--- config.mk ---
export PLATFORM = ihp-sg13g2
export DESIGN_NAME = alu_arbiter
export DESIGN_NICKNAME = d
export VERILOG_FILES = /design/src/rtl/alu_pkg.sv /design/src/rtl/alu_arbiter_rr_arbiter.sv /design/src/rtl/alu_arbiter.sv
export SDC_FILE = /design/constraint.sdc
export NUM_CORES = 1
export LEC_CHECK = 0
export BUFFER_PORTS_ARGS = -buffer_cell sg13g2_buf_2
export CAP_MARGIN = 0
export CORE_MARGIN = 20
export CORE_UTILIZATION = 35
export CTS_CLUSTER_SIZE = 4
export DETAILED_ROUTE_END_ITERATION = 10
export HOLD_SLACK_MARGIN = 0.12
export MAX_ROUTING_LAYER = Metal4
export SLEW_MARGIN = 20
export SYNTH_ARGS = -nofsm -noshare
export SYNTH_HDL_FRONTEND = slang
export SYNTH_SLANG_ARGS = --single-unit
--- constraint.sdc ---
create_clock -name clk -period 1.1 [get_ports clk]
set_input_delay 0.165 -clock clk [delete_from_list [all_inputs] [get_ports clk]]
set_output_delay 0.165 -clock clk [all_outputs]
set_load 0.02 [all_outputs]
--- src/rtl/alu_pkg.sv ---
// Shared types for the ALU arbiter slice: opcodes, widths, FSM states.
// Optional perf counters in alu_arbiter are enabled by ALU_ARB_PERF_EN.
package alu_pkg;

  localparam int WIDTH = 8;
  localparam int OP_W  = 3;

  typedef enum logic [OP_W-1:0] {
    ADD = 3'b000,
    SUB = 3'b001,
    AND = 3'b010,
    OR  = 3'b011,
    XOR = 3'b100,
    SHL = 3'b101,
    SHR = 3'b110,
    CMP = 3'b111
  } alu_op_e;

  typedef enum logic [1:0] {
    IDLE  = 2'd0,
    ISSUE = 2'd1,
    RESP  = 2'd2
  } arb_state_e;

endpackage

--- src/rtl/alu_arbiter_rr_arbiter.sv ---
// Combinational round-robin picker: first request at or above ptr, with wrap.
// The pointer register lives in the caller.
module rr_arbiter #(
  parameter int N  = 2,
  parameter int PW = (N > 1) ? $clog2(N) : 1
) (
  input  logic [N-1:0]  req,
  input  logic [PW-1:0] ptr,
  output logic [N-1:0]  gnt,
  output logic [PW-1:0] gnt_idx
);

  logic          found;
  logic [PW-1:0] k;

  // Walk the requesters starting at ptr; the first valid one wins.
  always_comb begin
    gnt     = '0;
    gnt_idx = '0;
    found   = 1'b0;
    k       = '0;
    for (int i = 0; i < N; i++) begin
      k = PW'((int'(ptr) + i) % N);
      if (!found && req[k]) begin
        found   = 1'b1;
        gnt[k]  = 1'b1;
        gnt_idx = k;
      end
    end
  end

endmodule

--- src/rtl/alu_arbiter.sv ---
// Round-robin share of one combinational ALU, flopped on both sides.
// Define ALU_ARB_PERF_EN to add saturating grant/stall counters.
module alu_arbiter #(
  parameter int NUM_REQ = 2,
  parameter int WIDTH   = alu_pkg::WIDTH,
  parameter int OP_W    = alu_pkg::OP_W
) (
  input  logic                    clk,
  input  logic                    reset,
  input  logic [NUM_REQ-1:0]      req_valid,
  output logic [NUM_REQ-1:0]      req_ready,
  input  logic [NUM_REQ*OP_W-1:0] req_op,
  input  logic [NUM_REQ*WIDTH-1:0] req_a,
  input  logic [NUM_REQ*WIDTH-1:0] req_b,
  output logic [OP_W-1:0]         alu_op,
  output logic [WIDTH-1:0]        alu_r0,
  output logic [WIDTH-1:0]        alu_r1,
  input  logic [WIDTH-1:0]        alu_result,
  output logic [NUM_REQ-1:0]      rsp_valid,
  input  logic [NUM_REQ-1:0]      rsp_ready,
  output logic [WIDTH-1:0]        rsp_data,
  output logic                    rsp_zero
`ifdef ALU_ARB_PERF_EN
  ,
  output logic [NUM_REQ*16-1:0]   perf_grants,
  output logic [15:0]             perf_stall
`endif
);

  import alu_pkg::*;

  localparam int PW = (NUM_REQ > 1) ? $clog2(NUM_REQ) : 1;

  arb_state_e         state;
  arb_state_e         state_n;
  logic [PW-1:0]      rr_ptr;
  logic [PW-1:0]      grant;
  logic [PW-1:0]      gnt_idx;
  logic [NUM_REQ-1:0] gnt;
  logic [OP_W-1:0]    op_q;
  logic [WIDTH-1:0]   a_q;
  logic [WIDTH-1:0]   b_q;
  logic [WIDTH-1:0]   data_q;
  logic               accept;
  logic               done;

  rr_arbiter #(
    .N  (NUM_REQ),
    .PW (PW)
  ) u_rr (
    .req     (req_valid),
    .ptr     (rr_ptr),
    .gnt     (gnt),
    .gnt_idx (gnt_idx)
  );

  // State register.
  always_ff @(posedge clk) begin
    if (reset) state <= IDLE;
    else       state <= state_n;
  end

  // Next state and handshake outputs; no grant is shown while in reset.
  always_comb begin
    state_n   = state;
    req_ready = '0;
    rsp_valid = '0;
    accept    = 1'b0;
    done      = 1'b0;
    unique case (state)
      IDLE: begin
        if (!reset && |gnt) begin
          req_ready = gnt;
          accept    = 1'b1;
          state_n   = ISSUE;
        end
      end
      ISSUE: state_n = RESP;
      RESP: begin
        rsp_valid[grant] = 1'b1;
        if (rsp_ready[grant]) begin
          done    = 1'b1;
          state_n = IDLE;
        end
      end
      default: state_n = IDLE;
    endcase
  end

  // Operand/result flops, grant holder and round-robin pointer.
  always_ff @(posedge clk) begin
    if (reset) begin
      op_q   <= '0;
      a_q    <= '0;
      b_q    <= '0;
      grant  <= '0;
      rr_ptr <= '0;
      data_q <= '0;
    end else begin
      if (accept) begin
        op_q  <= req_op[int'(gnt_idx)*OP_W +: OP_W];
        a_q   <= req_a[int'(gnt_idx)*WIDTH +: WIDTH];
        b_q   <= req_b[int'(gnt_idx)*WIDTH +: WIDTH];
        grant <= gnt_idx;
      end
      if (state == ISSUE) data_q <= alu_result;
      if (done) begin
        rr_ptr <= (grant == PW'(NUM_REQ - 1)) ? '0 : grant + PW'(1);
      end
    end
  end

  assign alu_op   = op_q;
  assign alu_r0   = a_q;
  assign alu_r1   = b_q;
  assign rsp_data = data_q;
  // Qualified by RESP so the flag is low outside a live response.
  assign rsp_zero = (state == RESP) && (data_q == '0);

`ifdef ALU_ARB_PERF_EN
  logic [NUM_REQ-1:0][15:0] grant_cnt;
  logic [15:0]              stall_cnt;

  // Saturating per-requester grant and response-stall counters.
  always_ff @(posedge clk) begin
    if (reset) begin
      grant_cnt <= '0;
      stall_cnt <= '0;
    end else begin
      for (int i = 0; i < NUM_REQ; i++) begin
        if (accept && gnt_idx == PW'(i) && grant_cnt[i] != 16'hFFFF) begin
          grant_cnt[i] <= grant_cnt[i] + 16'd1;
        end
      end
      if (state == RESP && !rsp_ready[grant] && stall_cnt != 16'hFFFF) begin
        stall_cnt <= stall_cnt + 16'd1;
      end
    end
  end

  assign perf_grants = grant_cnt;
  assign perf_stall  = stall_cnt;
`endif

endmodule

======== Word-level counts from Yosys, hierarchy flattened ========
Index checks and enable logic that the tools add are counted.
operators by class
  add/sub/neg operators ................... 2
  multipliers ............................. 1
  div/mod/pow operators ................... 0
  order comparisons ....................... 6
  eq/ne operators ......................... 4
  shift-type cells ........................ 3
  multiplexer cells ....................... 28
  bitwise gates (word level) .............. 1
  reductions and logical operators ........ 12
operators with widths
  operator                                                    number
  variable part select 16 x 5 -> 8 bit                        2
  2-to-1 mux 1 bit                                            17
  2-to-1 mux 2 bit                                            7
  zero test 8 bit                                             1
  logical AND 1 bit                                           6
  less-than comparator 1 x 2 -> 1 bit, second input constant  3
  one-hot mux 2 bit (3 select lines)                          1
  variable part select 6 x 4 -> 3 bit                         1
  inequality test 2 bit, second input constant                2
  demux 1 bit (select 1 bit)                                  3
  >= comparator 1 bit, second input constant                  3
  multiplier 1 x 2 -> 3 bit, second input constant            1
  adder 1 bit, second input constant                          2
  equality test 2 x 1 -> 1 bit, second input constant         1
  equality test 2 bit, second input constant                  1
  zero test 1 bit                                             2
  zero test 2 bit                                             1
  OR 2 bit                                                    1
  AND reduction 2 bit                                         1
  OR reduction 2 bit                                          1
storage, ports and cells
  bits in registers ....................... 31
  bits in latches ......................... 0
  bits in writable memories ............... 0
  memory bits (read-only) ................. 0
  input port bits ......................... 52
  output and inout bits ................... 32
  memories ................................ 0

======== Longest topological paths before layout ========
Gate-level depths: netlist (run 1).
  depth after elaboration ................. 11
  gate-level depth with buffers ........... 5
  depth with buffers taken out ............ 5

======== Cells and area by module ========
From an unflattened synthesis (run 1), not the netlist that was laid out.
unflattened totals
  cell total of the unflattened synthesis .. 148
  area, all modules ....................... 2937.5 sq um
modules (own cells, without submodules)
  module       instances  cells each  area each (sq um)
  alu_arbiter  1          143         2897.6
  rr_arbiter   1          5           39.9

======== Worst setup path before layout (run 1) ========
OpenSTA, ideal clock, no wires.
  path type ............................... reg-to-reg
  from .................................... reg state[1]
  to ...................................... reg a_q[0] (netlist: alu_r0[0])
  library setup time ...................... 0.138 ns
  arrival ................................. 0.674 ns
  required time ........................... 0.962 ns
  setup slack ............................. 0.288 ns
  cell stages (with the launch flop) ...... 6
  path buffers ............................ 2
  period minus slack after synthesis ...... 0.812 ns
  cell sequence ........................... dfrbpq_1 nor3_2 nand2b_2 buf_4 buf_4 a221oi_1
between the ends
  word-level cells in the longest chain between the ends .. 2
ends and longest elaborated chain
  element                 line                source
  start, declared         alu_arbiter.sv:34   arb_state_e state;
  start signal, assigned  alu_arbiter.sv:60   else state <= state_n;
  zero test 2 bit         alu_arbiter.sv:70   unique case (state)
  2-to-1 mux 1 bit        alu_arbiter.sv:70
  end signal, assigned    alu_arbiter.sv:102  a_q <= req_a[int'(gnt_idx)*WIDTH +: WIDTH];
  end, declared           alu_arbiter.sv:41   logic [WIDTH-1:0] a_q;
Every way passes these cells.
A chain may end at the register's enable or synchronous reset.

======== Worst setup path after layout (run 1) ========
  from .................................... reg rr_ptr
  to ...................................... out req_ready[1]
between the ends
  word-level cells in the longest chain between the ends .. 11
  elaborated cells between the ends (all ways) .. 25
ends and longest elaborated chain
  element                                                                                  line                                                        source
  start, declared                                                                          alu_arbiter.sv:36                                           logic [PW-1:0] rr_ptr;
  start signal, assigned                                                                   alu_arbiter.sv:108                                          rr_ptr <= (grant == PW'(NUM_REQ - 1)) ? '0 : grant + PW'(1);
  adder 1 bit, or another cell as far along                                                alu_arbiter_rr_arbiter.sv:23                                k = PW'((int'(ptr) + i) % N);
  less-than comparator 1 x 2 -> 1 bit (not written as such), or another cell as far along  alu_arbiter_rr_arbiter.sv:26                                gnt[k] = 1'b1;
  logical AND 1 bit (not written as such) or 2-to-1 mux 1 bit (tied branches)              alu_arbiter_rr_arbiter.sv:26
  2-to-1 mux 1 bit (not written as such) or demux 1 bit (select 1 bit) (tied branches)     alu_arbiter_rr_arbiter.sv:26
  demux 1 bit (select 1 bit) or 2-to-1 mux 2 bit (tied branches)                           alu_arbiter_rr_arbiter.sv:26, alu_arbiter_rr_arbiter.sv:24
  OR 2 bit (no line)                                                                       -
  2-to-1 mux 2 bit *                                                                       alu_arbiter_rr_arbiter.sv:24                                if (!found && req[k]) begin
  OR reduction 2 bit                                                                       alu_arbiter.sv:72                                           if (!reset && |gnt) begin
  logical AND 1 bit                                                                        alu_arbiter.sv:72
  2-to-1 mux 2 bit *                                                                       alu_arbiter.sv:72
  2-to-1 mux 2 bit *                                                                       alu_arbiter.sv:70
  end, declared                                                                            alu_arbiter.sv:11                                           output logic [NUM_REQ-1:0] req_ready,
Mark *: on every way between the ends. The rest lies on a longest branch, timed or not. The select of a mux whose other input is x is not followed.

==> flow_summary.json, run 1 <==
{
  "end_kind": "output port",
  "die_x_microns": 129,
  "clock_latency_ps": 220,
  "worst_pin_slew_ps": 213,
  "synth_top_area_cell": "dfrbpq_1",
  "status": "finished clean",
  "mostFrequentLayoutCell": "buf_2",
  "maxSlewHeadroom_pct": 91.5,
  "core_sq_um": 7380,
  "avgSynthCellArea_sq_um": 16.2,
  "final_cell_mix": "buf_2 (85), nand2_1 (36), tiehi (31)",
  "worst_slack_ps": 61.1,
  "grt_pass1_vias": 1742,
  "num_tap_cells": 0,
  "start_kind": "register",
  "dp_hpwl_mm": 5.79,
  "areaGrowthSynthToFinish_pct": 58.0,
  "root_buffer": "buf_4",
  "synth-seq-area-share_pct": 54.6,
  "via_count": 1652,
  "first_pass_iters": 4,
  "drv_fanout": 0,
  "min_to": "alu_op[0]",
  "io_pins": 84,
  "die_h_microns": 129,
  "timing.max_cap.violations": 0,
  "synth.top_cell.area_share_pct": 54.6,
  "stdcell_count": 333,
  "grt_usage_pct": 8.99,
  "htree_levels": 3,
  "clkTransAtPathRegs_ps": 40,
  "reg2reg_slack_ps": 110,
  "clock-sinks": 31,
  "cp_max_fo": 6,
  "nets": 386,
  "initial_core_util_pct": 37.7,
  "finalWirelength_mm": 7.53,
  "crit_type": "reg2out",
  "regToRegStartpoint": "rr_ptr",
  "clk_path_buf_depth": 2,
  "drv_slew": 0,
  "setup_viol": 0,
  "min_period_ps": 1040,
  "hold_class": "in2reg",
  "avgViaCountPerCell": 4.96,
  "syn_area_sq_um": 2780,
  "dp.cells": 294,
  "drt_iter0_markers": 68,
  "yosys-top-cells-area": "dfrbpq_1 (55%), a221oi_1 (9.9%), nand2_1 (9.9%)",
  "drc": 0,
  "crit_required_ps": 940,
  "hold_violations": 0,
  "holdWs_ps": 129,
  "rsz0062_at_grt": "true",
  "row_count": 22,
  "post_drt_wl_per_cell_microns": 22.6,
  "numCtsBuffers": 9,
  "dieArea_sq_um": 16700,
  "rr_endpoint": "alu_op[2]",
  "gp_congestion": 0.684,
  "tritoncts": "done",
  "synth_cell_types": 20,
  "worstHoldStart": "req_op[3]",
  "ant_nets": 0,
  "fin_crit_sh_pct": 94.4,
  "clock_skew_ps": 2.63,
  "synthCells": 172,
  "portBuffers": 83,
  "hold_depth": 3,
  "reg2regPathDepth": 6,
  "yosys_warnings": 1,
  "dp_slack_ps": 38.8,
  "overflow": 0,
  "insertedDiodeCount": 0,
  "ir_worst_vdd_v": 0.00610,
  "antenna_found_initial": 0,
  "arrival_ps": 870,
  "max_clock_freq_mhz": 963,
  "power_leakage_nw": 216,
  "drive_gt1_share_pct": 31.8,
  "nFillCells": 399,
  "setup_tns_ps": 0,
  "synth-seq-cells": 31,
  "grt_max_degree": 9,
  "grt_pass1_wl_mm": 11.4,
  "power.density_nw_per_um2": 621
}
[flip-flops by register name, indices dropped and copies added (netlist names)]
| register | cells |
|---|---|
| alu_op | 3 |
| alu_r0 | 8 |
| alu_r1 | 8 |
| grant | 1 |
| rr_ptr | 1 |
| rsp_data | 8 |
| state | 2 |
[cell families after synthesis]
logic type / count (synthesis) / share of synthesized area, %
AO/OA/AOI/OAI: 52 / 20.8
buffers and inverters: 33 / 7.95
flip-flops: 31 / 54.6
other: 1 / 0.261
AND/OR/NAND/NOR: 55 / 16.4
[layout make-up]
cell class / count / area, sq um / area share [%]
Clock buffer: 9 / 131 / 2.97
Timing Repair Buffer: 132 / 1340 / 30.4
Inverter: 22 / 122 / 2.76
Multi-Input combinational cell: 107 / 1060 / 24.0
Sequential cell: 31 / 1520 / 34.6
Clock inverter: 1 / 5.44 / 0.124
Tie cell: 31 / 225 / 5.12
[through the flow]
stage / util (%) / area, sq um / total power [mW]
6_report: 59.6 / 4400 / 2.73
5_1_grt: 59.6 / 4400 / 2.85
4_1_cts: 58.2 / 4300 / 2.73
3_5_place_dp: 51.5 / 3800 / 2.11
3_3_place_gp: 51.5 / 3800 / 2.10
2_1_floorplan: - / 3000 / 1.92
[how the worst max path moves through the flow]
stage                      start           end  slack, ps  cells past startpoint
finish                    rr_ptr  req_ready[1]         60                      5
global route              rr_ptr  req_ready[1]         -6                      5
CTS                     state[0]  req_ready[1]         -1                      6
detailed placement  req_valid[0]     alu_r1[1]         40                      7
global placement    req_valid[0]     alu_r1[1]         60                      7
floorplan               state[1]     alu_r0[0]        290                      5
[cells in the mapped netlist]
| library cell | n |
|---|---|
| nand2b_1 | 3 |
| nor2_1 | 2 |
| a21o_1 | 1 |
| inv_1 | 22 |
| o21ai_1 | 2 |
| nor3_2 | 1 |
| and3_1 | 2 |
| nor2b_2 | 2 |
| and2_1 | 2 |
| dfrbpq_1 | 31 |
| buf_4 | 2 |
| buf_1 | 5 |
| tiehi | 1 |
| a221oi_1 | 19 |
| nand2b_2 | 1 |
| a21oi_1 | 30 |
| buf_2 | 4 |
| nand2_1 | 38 |
| nor4_1 | 2 |
| nor2b_1 | 2 |
[power by group]
group / internal, mW / switching [mW]
logic: 0.235 / 0.241
clock network: 0.301 / 0.269
registers: 1.65 / 0.0371
[worst max-delay path, cell delays in order, from the launching register on]
cell	delay, ps
dfrbpq_1	200
nand2b_1	100
and2_2	140
nand2_2	70
inv_1	40
buf_2	100
[layer usage]
layer	share of wire [%]	global-route usage, %	up-vias	routed length (microns)
Metal1	-	-	906	-
Metal2	57	17.2	728	4290
Metal3	42	9.57	18	3150
Metal4	1.3	0	0	95
Metal5	0	-	-	0
[timing repair]
action                                  4_1_cts  5_1_grt
endpoints found under the setup margin        2        8
gates cloned                                  0        0
hold buffers                                 22        1
pin swaps                                     0        3
resized for setup                             2        7
endpoints found under the hold margin        25        1
setup buffers                                 0        6
(Power assumes the default switching activity.)
==> run 2: changes to the inputs <==
Settings changed: CORE_UTILIZATION 35 to 47, MAX_ROUTING_LAYER Metal4 to default, PLACE_DENSITY from default to 0.81.
==> run 2 against run 1 <==
  * Utilization grew 17 points
  * Critical path type unchanged
  * Largest cell class unchanged
  * Sequential cell count unchanged
  * Combinational power shrank 4%
  * Global-route usage down 1.8 points
  * Power shrank 1.3%
==> flow_summary.json, run 2 (synthesis results as in run 1) <==
{
  "row_count": 19,
  "dp.cells": 293,
  "setup_tns_ps": 0,
  "finalPower_mw": 2.70,
  "drv_slew": 0,
  "nFillCells": 250,
  "initial_core_util_pct": 50.8,
  "dpl_cell_area_sq_um": 3820,
  "grt_pass1_vias": 1640,
  "final_cell_mix": "buf_2 (90), nand2_1 (36), tiehi (31)",
  "die_x_microns": 117,
  "clock_skew_ps": 3.78,
  "dieArea_sq_um": 13700,
  "overflow": 0,
  "ant_nets": 0,
  "clk_path_buf_depth": 2,
  "maxSlewHeadroom_pct": 92.0,
  "areaGrowthSynthToFinish_pct": 50.3,
  "first_pass_iters": 4,
  "holdWs_ps": 129,
  "worst_slack_ps": 71.9,
  "crit_type": "reg2out",
  "drive_gt1_share_pct": 34.3,
  "ir_worst_vdd_v": 0.00500,
  "max_clock_freq_mhz": 973,
  "start_kind": "register",
  "end_kind": "output port",
  "grt_usage_pct": 7.22,
  "min_period_ps": 1030,
  "hold_class": "in2reg",
  "grt_pass1_wl_mm": 10.6,
  "tritoncts": "done",
  "reg2reg_slack_ps": 100,
  "root_buffer": "buf_4",
  "fin_area_sq_um": 4180,
  "nets": 374,
  "num_tap_cells": 0,
  "die_h_microns": 117,
  "stdcell_count": 321,
  "drt_iter0_markers": 64,
  "io_pins": 84,
  "antenna_found_initial": 0,
  "finalWirelength_mm": 7.26,
  "gp_congestion": 0.533,
  "clock-sinks": 31,
  "clkTransAtPathRegs_ps": 40,
  "cp_max_fo": 5,
  "via_count": 1636,
  "post_drt_wl_per_cell_microns": 22.6,
  "crit_required_ps": 940,
  "setup_viol": 0,
  "power_leakage_nw": 109,
  "htree_levels": 3,
  "hold_violations": 0,
  "post-route-util_pct": 76.3,
  "dp_hpwl_mm": 5.71,
  "clock_latency_ps": 210,
  "drc": 0,
  "grt_max_degree": 9,
  "status": "finished clean",
  "worst_pin_slew_ps": 201,
  "arrival_ps": 860,
  "drv_fanout": 0,
  "portBuffers": 83,
  "insertedDiodeCount": 0,
  "timing.max_cap.violations": 0,
  "power.density_nw_per_um2": 644,
  "core_sq_um": 5480,
  "avgViaCountPerCell": 5.10,
  "mostFrequentLayoutCell": "buf_2",
  "dp_slack_ps": 105,
  "fin_crit_sh_pct": 93.5,
  "numCtsBuffers": 9
}
==> run 2: what timing repair did <==
item,CTS,global route
pin swaps,0,2
hold buffers,3,6
endpoints found under the setup margin,2,10
endpoints found under the hold margin,5,6
setup buffers,1,8
gates resized for setup,3,4
==> run 2: critical path, cell delays in order, from the launching register on <==
cell and delay (ps):
dfrbpq_1 210, nand2b_1 110, and2_2 140, nand2_2 70
inv_1 30, buf_2 90
==> run 2: power by group <==
part | internal [mW] | switching, mW
Sequential | 1.65 | 0.0359
Combinational | 0.214 | 0.242
Clock | 0.301 | 0.254
==> run 2: routing by layer <==
| layer | global-route usage (%) | share of wire (%) | wire length, microns |
|---|---|---|---|
| Metal2 | 20.4 | 59 | 4290 |
| Metal5 | 0 | 0.18 | 13 |
| Metal3 | 9.88 | 38 | 2740 |
| Metal4 | 0 | 3.0 | 220 |
==> run 2: final cells by class <==
type / instances / area [sq um] / area share, %
Clock buffer: 9 / 131 / 3.12
Timing Repair Buffer: 120 / 1130 / 27.1
Tie cell: 31 / 225 / 5.38
Multi-Input combinational cell: 107 / 1050 / 25.0
Sequential cell: 31 / 1520 / 36.4
Inverter: 22 / 122 / 2.91
Clock inverter: 1 / 5.44 / 0.130
==> run 2: worst paths after layout <==
path	startpoint	end	depth (start not counted)
max	rr_ptr	req_ready[1]	5
min	req_a[9]	alu_r0[1]	3
max reg2reg	rr_ptr	alu_r1[0]	6
min reg2reg	alu_r1[1]	alu_r1[1]	2
==> run 3: changes to the inputs <==
Settings changed: RECOVER_POWER from default to 25.
==> run 3 against run 2 <==
  * Sequential share of layout area increased by 0.21 points
  * Maximum frequency decreased by 0.15%
  * First-iteration DRC count is 16% higher
  * Highest routed layer is now Metal4
==> flow_summary.json, run 3 (synthesis results as in run 1) <==
{
  "ir_worst_vdd_v": 0.00500,
  "portBuffers": 83,
  "dp.cells": 293,
  "first_pass_iters": 4,
  "io_pins": 84,
  "start_kind": "register",
  "clkPwrFrac_pct": 20.6,
  "max_clock_freq_mhz": 971,
  "cp_max_fo": 5,
  "mostFrequentLayoutCell": "buf_2",
  "hold_class": "in2reg",
  "drc": 0,
  "areaGrowthSynthToFinish_pct": 49.4,
  "reg2regPathDepth": 6,
  "antenna_found_initial": 0,
  "hold_violations": 0,
  "seqPwrFrac_pct": 62.7,
  "worstSetupStartpoint": "rr_ptr",
  "drv_slew": 0,
  "setup_viol": 0,
  "maxSlewHeadroom_pct": 91.9,
  "fin_crit_sh_pct": 93.6,
  "power_leakage_nw": 109,
  "drt_iter0_markers": 74,
  "worst_pin_slew_ps": 203,
  "critPathBufInv": 2,
  "post_drt_wl_per_cell_microns": 22.6,
  "dp_slack_ps": 105,
  "core_sq_um": 5480,
  "clock_latency_ps": 210,
  "rr_endpoint": "alu_r1[0]",
  "clock_skew_ps": 3.67,
  "via_count": 1622,
  "worstSetupEndpoint": "req_ready[1]",
  "end_kind": "output port",
  "crit_cells": 5,
  "finalWirelength_mm": 7.25,
  "grt_usage_pct": 7.22,
  "ant_nets": 0,
  "nets": 374,
  "drive_gt1_share_pct": 30.2,
  "grt_pass1_vias": 1640,
  "stdcell_count": 321,
  "grt_max_degree": 9,
  "tritoncts": "done",
  "switching_share_pct": 19.8,
  "arrival_ps": 860,
  "crit_required_ps": 940,
  "drv_fanout": 0,
  "htree_levels": 3,
  "holdWs_ps": 129,
  "timing.max_cap.violations": 0,
  "row_count": 19,
  "crit_type": "reg2out",
  "clk_path_buf_depth": 2,
  "p_int_mw": 2.15,
  "reg2reg_slack_ps": 100,
  "die_x_microns": 117,
  "insertedDiodeCount": 0,
  "gp_congestion": 0.533,
  "worst_slack_ps": 70.4,
  "initial_core_util_pct": 50.8,
  "dieArea_sq_um": 13700,
  "clock-sinks": 31,
  "nFillCells": 257,
  "min_period_ps": 1030,
  "status": "finished clean",
  "root_buffer": "buf_4",
  "slowest_stage": "dfrbpq_1",
  "overflow": 0,
  "numCtsBuffers": 9,
  "dp_hpwl_mm": 5.71,
  "die_h_microns": 117,
  "avgViaCountPerCell": 5.05,
  "power.density_nw_per_um2": 646,
  "crit_family": "simple AND/OR/NAND/NOR gates",
  "final_cell_mix": "buf_2 (77), nand2_1 (36), buf_1 (33)",
  "combPwrFrac_pct": 16.7,
  "power.switching_uw": 531,
  "crit_path_cell_trace": "nand2b_1, and2_2, nand2_2, inv_1, buf_2",
  "grt_pass1_wl_mm": 10.6,
  "num_tap_cells": 0,
  "regToRegStartpoint": "rr_ptr",
  "hold_depth": 3,
  "slowest_delay_ps": 210,
  "clkTransAtPathRegs_ps": 40
}
## run 3: worst min path at each step
stage                        startpoint     endpoint  slack (ps)
after floorplan           alu_result[0]  rsp_data[0]         270
after global placement        alu_r1[0]    alu_r1[0]         290
after detailed placement      alu_r0[1]    alu_r0[1]         300
after CTS                 alu_result[3]  rsp_data[3]         120
after global routing          req_b[10]    alu_r1[2]         120
final                          req_a[9]    alu_r0[1]         130
## run 3: final cells by class
class / count / area (sq um) / area share, %
Clock inverter: 1 / 5.44 / 0.131
Sequential cell: 31 / 1520 / 36.6
Multi-Input combinational cell: 107 / 1050 / 25.1
Clock buffer: 9 / 131 / 3.14
Inverter: 22 / 122 / 2.92
Timing Repair Buffer: 120 / 1110 / 26.7
Tie cell: 31 / 225 / 5.41
## run 3: routing by layer
layer   up-vias  GRT usage (%)  wire length, microns  part of all wire (%)
Metal5        -              0                     0                     0
Metal4        0              0                   209                   2.9
Metal3       37           9.88                  2760                    38
Metal2      704           20.4                  4280                    59
Metal1      881              -                     -                     -
## run 3: stage by stage
stage	total power, mW	utilization (%)	cell area, sq um	setup TNS [ps]
after floorplan	1.92	-	3000	0
after global placement	2.11	69.6	3820	0
after detailed placement	2.11	69.6	3820	0
after CTS	2.67	73.3	4020	0
after global routing	2.80	75.9	4160	-47.7
final	2.69	75.9	4160	0
## run 3: worst min-delay path, cell delays in order
cell,delay (ps)
buf_2,60
nand2_1,30
a221oi_1,50
## run 3: power groups by stage
| stage | Clock (mW) | Sequential [mW] | Combinational [mW] |
|---|---|---|---|
| 3_3_place_gp | 0 | 1.70 | 0.407 |
| 4_1_cts | 0.563 | 1.68 | 0.428 |
| 5_1_grt | 0.612 | 1.69 | 0.492 |
| 2_1_floorplan | 0 | 1.74 | 0.182 |
| 6_report | 0.554 | 1.68 | 0.447 |
| 3_5_place_dp | 0 | 1.70 | 0.415 |
## run 3: repair_timing
action                                  in CTS  in global routing
endpoints found under the hold margin        5                  6
setup buffers                                1                  8
endpoints found under the setup margin       2                 10
hold buffers                                 3                  6
pin swaps                                    0                  2
gates resized for setup                      3                  4
